`config.mk`:
```
export PLATFORM = ihp-sg13g2
export DESIGN_NAME = shared_reg_reader
export DESIGN_NICKNAME = d
export VERILOG_FILES = /design/src/rtl/shared_reg_pkg.sv /design/src/rtl/shared_reg_reader.sv
export SDC_FILE = /design/constraint.sdc
export NUM_CORES = 1
export LEC_CHECK = 0
export BUFFER_PORTS_ARGS = -buffer_cell sg13g2_buf_2
export CORE_MARGIN = 24
export CORE_UTILIZATION = 44
export DETAILED_ROUTE_END_ITERATION = 10
export PLACE_DENSITY = 0.74
export SYNTH_ARGS = -nofsm -noshare
export SYNTH_HDL_FRONTEND = slang
export SYNTH_SLANG_ARGS = --single-unit
```
`constraint.sdc`:
```
create_clock -name clk -period 1.3 [get_ports clk]
set_input_delay 0.065 -clock clk [delete_from_list [all_inputs] [get_ports clk]]
set_output_delay 0.065 -clock clk [all_outputs]
set_load 0.005 [all_outputs]
```
`src/rtl/shared_reg_pkg.sv`:
```
// Shared definitions for the one-byte shared register agents.
//   DATA_W     : width of the shared register data path (reader and writer).
//   rd_state_t : reader handshake states.
package shared_reg_pkg;

  localparam int unsigned DATA_W = 8;

  typedef enum logic [1:0] {
    IDLE    = 2'd0,
    ASSERT  = 2'd1,
    RELEASE = 2'd2
  } rd_state_t;

endpackage

```
`src/rtl/shared_reg_reader.sv`:
```
// Read-side agent for the one-byte shared register.
// Runs the level-based read handshake (raise rd, hold, drop, wait for
// has_data to fall), then re-presents the byte on a valid/ready stream.
// Ports:
//   clk, rst            : clock (rising edge), async active-high reset
//   has_data, rd_data   : shared register status and data
//   rd                  : registered read request to the shared register
//   out_valid, out_data : downstream byte, held while out_valid=1
//   out_ready           : downstream accept
//   byte_count          : completed reads, wraps modulo 2^CW
//   err, clr_err        : sticky protocol error and its synchronous clear
module shared_reg_reader
  import shared_reg_pkg::*;
#(
  parameter int unsigned RD_HOLD = 1,
  parameter int unsigned TIMEOUT = 16,
  parameter int unsigned CW      = 16
) (
  input  logic              clk,
  input  logic              rst,
  input  logic              has_data,
  input  logic [DATA_W-1:0] rd_data,
  output logic              rd,
  output logic              out_valid,
  output logic [DATA_W-1:0] out_data,
  input  logic              out_ready,
  output logic [CW-1:0]     byte_count,
  output logic              err,
  input  logic              clr_err
);

  localparam int unsigned HOLD_W = (RD_HOLD > 1) ? $clog2(RD_HOLD) : 1;
  localparam int unsigned TO_W   = $clog2(TIMEOUT);

  localparam logic [HOLD_W-1:0] HOLD_INIT = HOLD_W'(RD_HOLD - 1);
  localparam logic [HOLD_W-1:0] HOLD_ONE  = HOLD_W'(1);
  localparam logic [TO_W-1:0]   TO_LAST   = TO_W'(TIMEOUT - 1);
  localparam logic [TO_W-1:0]   TO_ONE    = TO_W'(1);
  localparam logic [CW-1:0]     CNT_ONE   = CW'(1);

  rd_state_t          state, state_n;
  logic               rd_n;
  logic [DATA_W-1:0]  cap, cap_n;
  logic [HOLD_W-1:0]  hold_cnt, hold_n;
  logic [TO_W-1:0]    to_cnt, to_n;
  logic               ov_n;
  logic [DATA_W-1:0]  od_n;
  logic [CW-1:0]      bc_n;
  logic               err_set;
  logic               err_n;

  always_ff @(posedge clk or posedge rst) begin
    if (rst) begin
      state      <= IDLE;
      rd         <= 1'b0;
      cap        <= '0;
      hold_cnt   <= '0;
      to_cnt     <= '0;
      out_valid  <= 1'b0;
      out_data   <= '0;
      byte_count <= '0;
      err        <= 1'b0;
    end else begin
      state      <= state_n;
      rd         <= rd_n;
      cap        <= cap_n;
      hold_cnt   <= hold_n;
      to_cnt     <= to_n;
      out_valid  <= ov_n;
      out_data   <= od_n;
      byte_count <= bc_n;
      err        <= err_n;
    end
  end

  always_comb begin
    state_n = state;
    rd_n    = rd;
    cap_n   = cap;
    hold_n  = hold_cnt;
    to_n    = to_cnt;
    ov_n    = out_valid;
    od_n    = out_data;
    bc_n    = byte_count;
    err_set = 1'b0;

    // out_valid is only ever set from RELEASE, where it is already low,
    // so the consume clear and the set can never collide.
    if (out_valid && out_ready) begin
      ov_n = 1'b0;
    end

    case (state)
      IDLE: begin
        // Testing the registered out_valid delays a new read to the cycle
        // after the downstream consume.
        if (has_data && !out_valid) begin
          rd_n    = 1'b1;
          cap_n   = rd_data;
          hold_n  = HOLD_INIT;
          state_n = ASSERT;
        end
      end
      ASSERT: begin
        if (!has_data) begin
          err_set = 1'b1;
        end
        if (hold_cnt != '0) begin
          hold_n = hold_cnt - HOLD_ONE;
        end else begin
          rd_n    = 1'b0;
          to_n    = '0;
          state_n = RELEASE;
        end
      end
      RELEASE: begin
        if (!has_data) begin
          od_n    = cap;
          ov_n    = 1'b1;
          bc_n    = byte_count + CNT_ONE;
          state_n = IDLE;
        end else if (to_cnt == TO_LAST) begin
          // Timeout: the captured byte is dropped without counting it.
          err_set = 1'b1;
          state_n = IDLE;
        end else begin
          to_n = to_cnt + TO_ONE;
        end
      end
      default: begin
        rd_n    = 1'b0;
        state_n = IDLE;
      end
    endcase

    err_n = err_set | (err & ~clr_err);
  end

endmodule

```
==> results of run 1 <==
==> worst max-delay path, delay by kind of cell (launching register included) <==
kind,cells,cell delay [ns]
buffers and inverters,1,0.18
XOR/XNOR,1,0.13
AND/OR/NAND/NOR,3,0.50
flip-flops,1,0.21
==> worst paths after layout <==
kind | startpoint | to | slack [ns]
max reg2reg | state[0] | byte_count[15] | 0.16
min in group asynchronous | rst | out_data[6] | 0.16
min | rd_data[1] | cap[1] | 0.03
min reg2reg | byte_count[11] | byte_count[11] | 0.30
max | state[0] | byte_count[15] | 0.16
max in group asynchronous | rst | out_data[4] | 0.83
==> stage by stage <==
stage          hold WS, ns  utilization (%)  setup slack (ns)  power, W
2_1_floorplan        0.146                -             0.313   0.00289
3_3_place_gp         0.258             50.7             0.204   0.00319
3_5_place_dp         0.260             50.7             0.175   0.00321
4_1_cts             0.0177             53.1             0.154   0.00377
5_1_grt            0.00658             53.1            0.0738   0.00391
6_report            0.0266             53.1             0.158   0.00373
==> cell families (layout without fill, tap and decap cells) <==
logic type / Yosys count / count (layout) / synth area share (%)
simple gates: 48 / 48 / 14.2
buf+inv: 13 / 75 / 4.18
mux: 16 / 16 / 8.92
flops: 41 / 41 / 61.7
xor+xnor: 16 / 16 / 7.13
compound gates: 13 / 13 / 3.90
==> report_power, final <==
| part | internal, W | total, W | switching, W |
|---|---|---|---|
| Sequential | 0.00228 | 0.00247 | 0.000186 |
| Combinational | 0.000416 | 0.000698 | 0.000283 |
| Clock | 0.000270 | 0.000561 | 0.000291 |
==> synthesized netlist by cell type <==
library cell,count
nand4_1,11
nand2b_2,1
and3_1,1
nor2_1,3
xnor2_1,14
nor3_2,1
o21ai_1,5
a21o_1,1
nand2b_1,2
xor2_1,2
and2_1,7
a221oi_1,1
nor3_1,6
a21oi_1,6
mux2_1,16
or3_1,1
dfrbpq_1,41
and4_1,1
nand3_1,5
buf_8,3
nor2b_1,1
buf_2,3
nand2_1,8
inv_1,7
==> flip-flops by register name, summed over array words and instances, names as in the netlist <==
signal      flops
rd              1
out_valid       1
out_data        8
err             1
byte_count     16
cap             8
state           2
to_cnt          4
==> area by class of cell <==
type | instances | area (µm²)
fill | 407 | 3350
sequential | 41 | 2010
multi-input combinational | 93 | 1110
timing repair buffer | 52 | 466
clock buffer | 9 | 131
clock inverter | 7 | 38.1
inverter | 7 | 38.1
==> layer usage <==
metal | vias to the layer above | global-route usage (%) | routed length [µm]
Metal2 | 506 | 11.9 | 3190
Metal1 | 663 | - | -
Metal5 | - | 0 | 0
Metal4 | 0 | 0 | 20
Metal3 | 7 | 6.40 | 2240
==> metrics.md, run 1 <==
| Metric | Value |
|---|---|
| CP Cell Sequence | nand2b_2 > nor3_2 > buf_2 > nand4_1 > xnor2_1 |
| Cell area after synthesis | roughly 0.0033 mm² |
| Total detailed-routing wirelength | about 5500 µm |
| Via/cell ratio | 5.63 |
| Synthesized flop and latch total | 41 |
| Worst VDD drop | around 5.9 mV |
| Max-slew violations | 0 |
| Post-detail-place hpwl | 4170 µm |
| Fin Setup TNS | 0 ns |
| Post-layout min period | roughly 1.1 ns |
| Placed insts | 193 |
| Worst r2r path cells | 5 |
| Max-fanout violation count | 0 |
| Critical path's slowest cell | nor3_2 |
| Sequential area share after synthesis | between 60 and 70% |
| Static leakage | about 230 nW |
| Starting density of the core | 45.6% |
| First-pass GRT wire length | around 8400 µm |
| Area post-placement | between 0.003 and 0.004 mm² |
| I/O Pins | 40 |
| Largest cells by area after synthesis | dfrbpq_1, mux2_1, xnor2_1 |
| Commonest cells after routing, fill and taps aside | dfrbpq_1, buf_2, mux2_1 |
| ANT cells | 0 |
| Crit path DAT | between 1 and 1.5 ns |
| Crit-path max FO | 8 |
| Total GRT Usage | about 4.4% |
| Setup Buffers After CTS | 0 |
| Share of layout cells above drive strength 1 | around a quarter |
| H-tree levels | 3 |
| # DRC | 0 |
| Largest net degree at the start of global routing | 9 |
| Die Area | about 0.018 mm² |
| Die width | approximately 130 µm |
| Routability cong. | 0.520 |
| Top-area cell type share of the netlist area | between 60% and 70% |
| CTS clock-pin slew for the worst setup and hold paths | approximately 0.050 ns |
| Nature of the critical path startpoint | flop |
| Clk sinks | between 40 and 50 |
| CTS tree | built |
| CTS Buffer Depth | 2 |
| CTS resizes | 0 |
| 1st-iter DRT viols | between 50 and 60 |
| Final antenna-violating net count | 0 |
| Core area | approximately 0.0071 mm² |
| Syn Inst Count | between 100 and 150 |
| CP Capture Type | flop |
| CTS Hold Bufs | 0 |
| Initial antenna violation count | 0 |
| Syn. warnings | 1 |
| Final setup viols | 0 |
| RSZ-0062 raised after global routing | false |
| Rel. slew slack | 85.6% |
| Final instance area | roughly 0.0038 mm² |
| PwrDens | between 900 and 1000 mW/mm² |
| Fin. Hold Viols | 0 |
| FP Rows | 22 |
| Crit share post-route | 87.9% |
| Synth Net Count | 160 |
| Vias in the first global route | between 1,000 and 1,500 |
| Wire per inst | 26.1 µm |
| Critical path class | flop to flop |
| Largest area contributor in the netlist | dfrbpq_1 |
| Nets | approximately 220 |
| Die Y-Extent | between 100 and 150 µm |
| DR pass1 iterations | 4 |
| Non-Filler Instances | 209 |
| Root Driver | buf_4 |
| HP Class | input port to flop |
| TAP cells | 0 |
| WHS Path Cells | 2 |
| CP peak stage delay | ~0.22 ns |
| F_max | 876 MHz |
| Worst-Skew Late Latency | 0.23 ns |
| Actual slew at the worst max-slew pin | 0.360 ns |
| Run status | completed |
| Library cells used by synthesis | 24 |
| Setup Skew | between 0.004 and 0.005 ns |
| Via count | 1,176 |
| Area grow syn2layout | 16.5% |
| Total gr overflow | 0 |
| WP data required | 1.40 ns |
| Total CTS buffers | 9 |
| Syn avg cell area | between 20 and 25 µm² |
| Max-Cap Viols | 0 |
| PortBufs | 39 |
| Most common cell after layout, fill and taps aside | dfrbpq_1 |
Power figures use the tool's default switching activity.
==> run 2, diff against run 1 <==
--- a/config.mk
+++ b/config.mk
@@ -5,6 +5,7 @@
 export SDC_FILE = /design/constraint.sdc
 export NUM_CORES = 1
 export LEC_CHECK = 0
+export ABC_AREA = 1
 export BUFFER_PORTS_ARGS = -buffer_cell sg13g2_buf_2
 export CORE_MARGIN = 24
 export CORE_UTILIZATION = 44
==> run 2 against run 1 <==
  * Die area down 2.2%
  * The run now ends with setup timing unresolved
  * Setup slack worse by 0.19 ns
  * Largest cell class unchanged
  * First-iteration DRC count increased by 19%
  * Critical path type unchanged
  * Synthesized cell count rose by 16%
  * Combinational power increased by 19%
  * Final cell count rose by 26%
==> metrics.md, run 2 <==
| Metric | Value |
|---|---|
| Run status | complete, but fails checks (was completed) |
| Violations in the final reports | setup timing |
| Largest family of logic cells by synthesized area | simple AND/OR/NAND/NOR gates (unchanged) |
| Sequential area share after synthesis | 63.9% (was 61.7%) |
| Root Driver | buf_4 (unchanged) |
| Top reg by flops | byte_count (unchanged) |
| Final antenna-violating net count | 0 (unchanged) |
| WP data required | 1.41 ns (was 1.40 ns) |
| Library cells used by synthesis | 21 (was 24) |
| CP peak stage delay | 0.20 ns (was 0.22 ns) |
| Total GRT Usage | 4.54% (was 4.41%) |
| Die Area | 0.0176 mm² (was 0.0180 mm²) |
| Final Util | 60.2% (was 53.1%) |
| Critical path's slowest cell | dfrbpq_2 (was nor3_2) |
| Setup Skew | 0.00463 ns (was 0.00475 ns) |
| Simple-Gate Fraction of Synth Area | 15.8% (was 14.2%) |
| Clk pwr share | 14.5% (was 15.1%) |
| Actual slew at the worst max-slew pin | 0.219 ns (was 0.360 ns) |
| Worst VDD drop | 8.24 mV (was 5.94 mV) |
| Cell mode on critical path | nand2_1 |
| Post-synthesis xor/xnor area fraction | 6.00% (was 7.13%) |
| Initial antenna violation count | 0 (unchanged) |
| Syn. warnings | 1 (unchanged) |
| Starting density of the core | 46.9% (was 45.6%) |
| Most common cell after layout, fill and taps aside | buf_2 (was dfrbpq_1) |
| Syn Inst Count | 171 (was 147) |
| Top-area cell type share of the netlist area | 63.9% (was 61.7%) |
| Post-synthesis mux area share | 0% (was 8.92%) |
| DR pass1 iterations | 4 (unchanged) |
| Via/cell ratio | 5.15 (was 5.63) |
| Crit share post-route | 102% (was 87.9%) |
| Comb pwr share | 21.8% (was 18.7%) |
| Commonest cells after routing, fill and taps aside | buf_2, dfrbpq_1, inv_1 (was dfrbpq_1, buf_2, mux2_1) |
| Total CTS buffers | 9 (unchanged) |
| Worst-Skew Late Latency | 0.23 ns (about the same) |
| # DRC | 0 (unchanged) |
| HP Class | input port to flop (unchanged) |
| Crit-path max FO | 4 (was 8) |
| 1st-iter DRT viols | 70 (was 59) |
| Synthesized flop and latch total | 41 (unchanged) |
| CP Cell Sequence | nand2_2 > nor3_2 > nand4_1 > buf_2 > nor3_2 > nand3_1 > buf_4 > nor2_2 > nand2_1 > nand2_1 > nand2_1 (was nand2b_2 > nor3_2 > buf_2 > nand4_1 > xnor2_1) |
| Vias in the first global route | 1,401 (was 1,243) |
| Synth top cells by count | dfrbpq_1, inv_1, nand2_1 (was dfrbpq_1, mux2_1, xnor2_1) |
| Max-Cap Viols | 0 (unchanged) |
| Cell area after synthesis | 0.00314 mm² (was 0.00326 mm²) |
| Max-slew violations | 0 (unchanged) |
| F_max | 752 MHz (was 876 MHz) |
| Metal3 wire length | 2530 µm (was 2240 µm) |
| Die width | 133 µm (was 134 µm) |
| I/O Pins | 40 (unchanged) |
| Crit path DAT | 1.44 ns (was 1.24 ns) |
| Sequential Power Share | 63.7% (was 66.2%) |
| Filler cell count in the final layout | 358 (was 407) |
| First-pass GRT wire length | 8620 µm (was 8400 µm) |
| Nets | 271 (was 217) |
| Static leakage | 189 nW (was 228 nW) |
| CP Capture Type | flop (unchanged) |
| RSZ-0062 raised after global routing | true (was false) |
| Largest register FFs | 16 (unchanged) |
| Share of layout cells above drive strength 1 | 24.7% (was 24.9%) |
| Final Power | 0.00383 W (was 0.00373 W) |
| Critical path class | flop to flop (unchanged) |
| Synth Net Count | 184 (was 160) |
| Die Y-Extent | 133 µm (was 134 µm) |
| CTS Buffer Depth | 2 (unchanged) |
| Most common cell in the netlist | dfrbpq_1 (unchanged) |
| Core area | 0.00671 mm² (was 0.00715 mm²) |
| Total gr overflow | 0 (unchanged) |
| DR WL Metal4 | 149 µm (was 20 µm) |
| CTS clock-pin slew for the worst setup and hold paths | 0.04 ns (was 0.05 ns) |
| Reg2Reg Setup Slack | -0.03 ns (was 0.16 ns) |
| TAP cells | 0 (unchanged) |
| Syn avg cell area | 18.4 µm² (was 22.1 µm²) |
| Largest cells by area after synthesis | dfrbpq_1, nand2_1, inv_1 (was dfrbpq_1, mux2_1, xnor2_1) |
| Sw frac | 22.1% (was 20.4%) |
| Ys flop type | dfrbpq_1 (unchanged) |
| Regs by FF count | byte_count: 16 flops, cap: 8 flops, out_data: 8 flops (unchanged) |
| Wire per inst | 21.6 µm (was 26.1 µm) |
| PortBufs | 39 (unchanged) |
| Final setup viols | 3 (was 0) |
| ANT cells | 0 (unchanged) |
| Total detailed-routing wirelength | 5670 µm (was 5450 µm) |
| Largest net degree at the start of global routing | 9 (unchanged) |
| PwrDens | 948 mW/mm² (was 983 mW/mm²) |
| Post-detail-place hpwl | 4050 µm (was 4170 µm) |
| FP Rows | 21 (was 22) |
| Rel. slew slack | 91.3% (was 85.6%) |
| Internal power | 0.00298 W (was 0.00297 W) |
| Via count | 1,354 (was 1,176) |
| Max-fanout violation count | 0 (unchanged) |
| Nature of the critical path startpoint | flop (unchanged) |
| Compound-Gate Fraction of Synth Area | 8.71% (was 3.90%) |
| Metal2 Routed Length | 2990 µm (was 3190 µm) |
| Area grow syn2layout | 28.4% (was 16.5%) |
| Post-layout min period | 1.33 ns (was 1.14 ns) |
| Largest area contributor in the netlist | dfrbpq_1 (unchanged) |
| Net switching power | 0.000847 W (was 0.000759 W) |
| CTS tree | built (unchanged) |
| PnR worst setup slack | -0.0294 ns (was 0.158 ns) |
| H-tree levels | 3 (unchanged) |
| Routability cong. | 0.505 (was 0.520) |
| Fin. Hold Viols | 0 (unchanged) |
| Clk sinks | 41 (unchanged) |
run 2: changes by cell type after synthesis, moves of 8 or more:
| cell | delta |
|---|---|
| inv_1 | +20 |
| mux2_1 | -16 |
| nand2_1 | +13 |
| nor2_1 | +11 |
| nand4_1 | -9 |
| a21oi_1 | +8 |
run 2: final timing paths:
path	startpoint	endpoint	cells past startpoint
min reg2reg	state[1]	state[0]	1
max	byte_count[0]	byte_count[14]	11
min	rd_data[3]	cap[3]	3
min in group asynchronous	rst	out_data[3]	2
max in group asynchronous	rst	byte_count[3]	4
max reg2reg	byte_count[0]	byte_count[14]	11
run 2: layer usage:
layer / GRT usage [%] / share of wire, % / up-vias
Metal5: 0 / 0 / -
Metal4: 0 / 2.6 / 0
Metal3: 7.57 / 45 / 20
Metal2: 11.0 / 53 / 581
Metal1: - / - / 753
run 2: critical path: cells and delay by family (launching register included):
| kind | cells | cell delay [ns] |
|---|---|---|
| flops | 1 | 0.20 |
| buf+inv | 2 | 0.24 |
| simple gates | 9 | 0.79 |
run 2: repair_timing:
item	in CTS	in global routing
hold buffers	7	1
pin swaps	1	3
setup buffers	2	18
endpoints found under the setup margin	3	5
endpoints found under the hold margin	7	1
gates resized for setup	0	4
gates cloned	0	0
run 2: power by group through the flow:
stage / combinational [W] / clock (W) / sequential (W)
2_1_floorplan: 0.000405 / 0 / 0.00244
3_3_place_gp: 0.000723 / 0 / 0.00244
3_5_place_dp: 0.000739 / 0 / 0.00246
4_1_cts: 0.000759 / 0.000576 / 0.00243
5_1_grt: 0.000976 / 0.000627 / 0.00248
6_report: 0.000833 / 0.000555 / 0.00244
run 2: cells by family (layout without fill, tap and decap cells):
family / count (synthesis) / in the layout
and+or+nand+nor: 57 / 57
AOI/OAI and AO/OA: 29 / 29
buffers and inverters: 31 / 123
DFF: 41 / 41
xor gates and xnor gates: 13 / 13
run 2: through the flow:
step | TNS (ns) | area [µm²] | setup slack, ns | hold WS (ns) | std cells
floorplan | 0 | 3140 | 0.118 | 0.139 | 171
global placement | 0 | 3570 | 0.0613 | 0.201 | 219
detailed placement | -0.0763 | 3570 | -0.0444 | 0.203 | 219
CTS | 0 | 3870 | 0.0121 | 0.00235 | 244
global route | -0.492 | 4040 | -0.122 | 0.00376 | 263
finish | -0.0448 | 4040 | -0.0294 | 0.0144 | 263
run 2: final cells by class:
cell class / instances / area [µm²] / area share [%]
multi-input combinational: 99 / 971 / 24.0
sequential: 41 / 2010 / 49.8
timing repair buffer: 80 / 738 / 18.3
inverter: 27 / 147 / 3.64
clock buffer: 9 / 131 / 3.24
clock inverter: 7 / 38.1 / 0.944
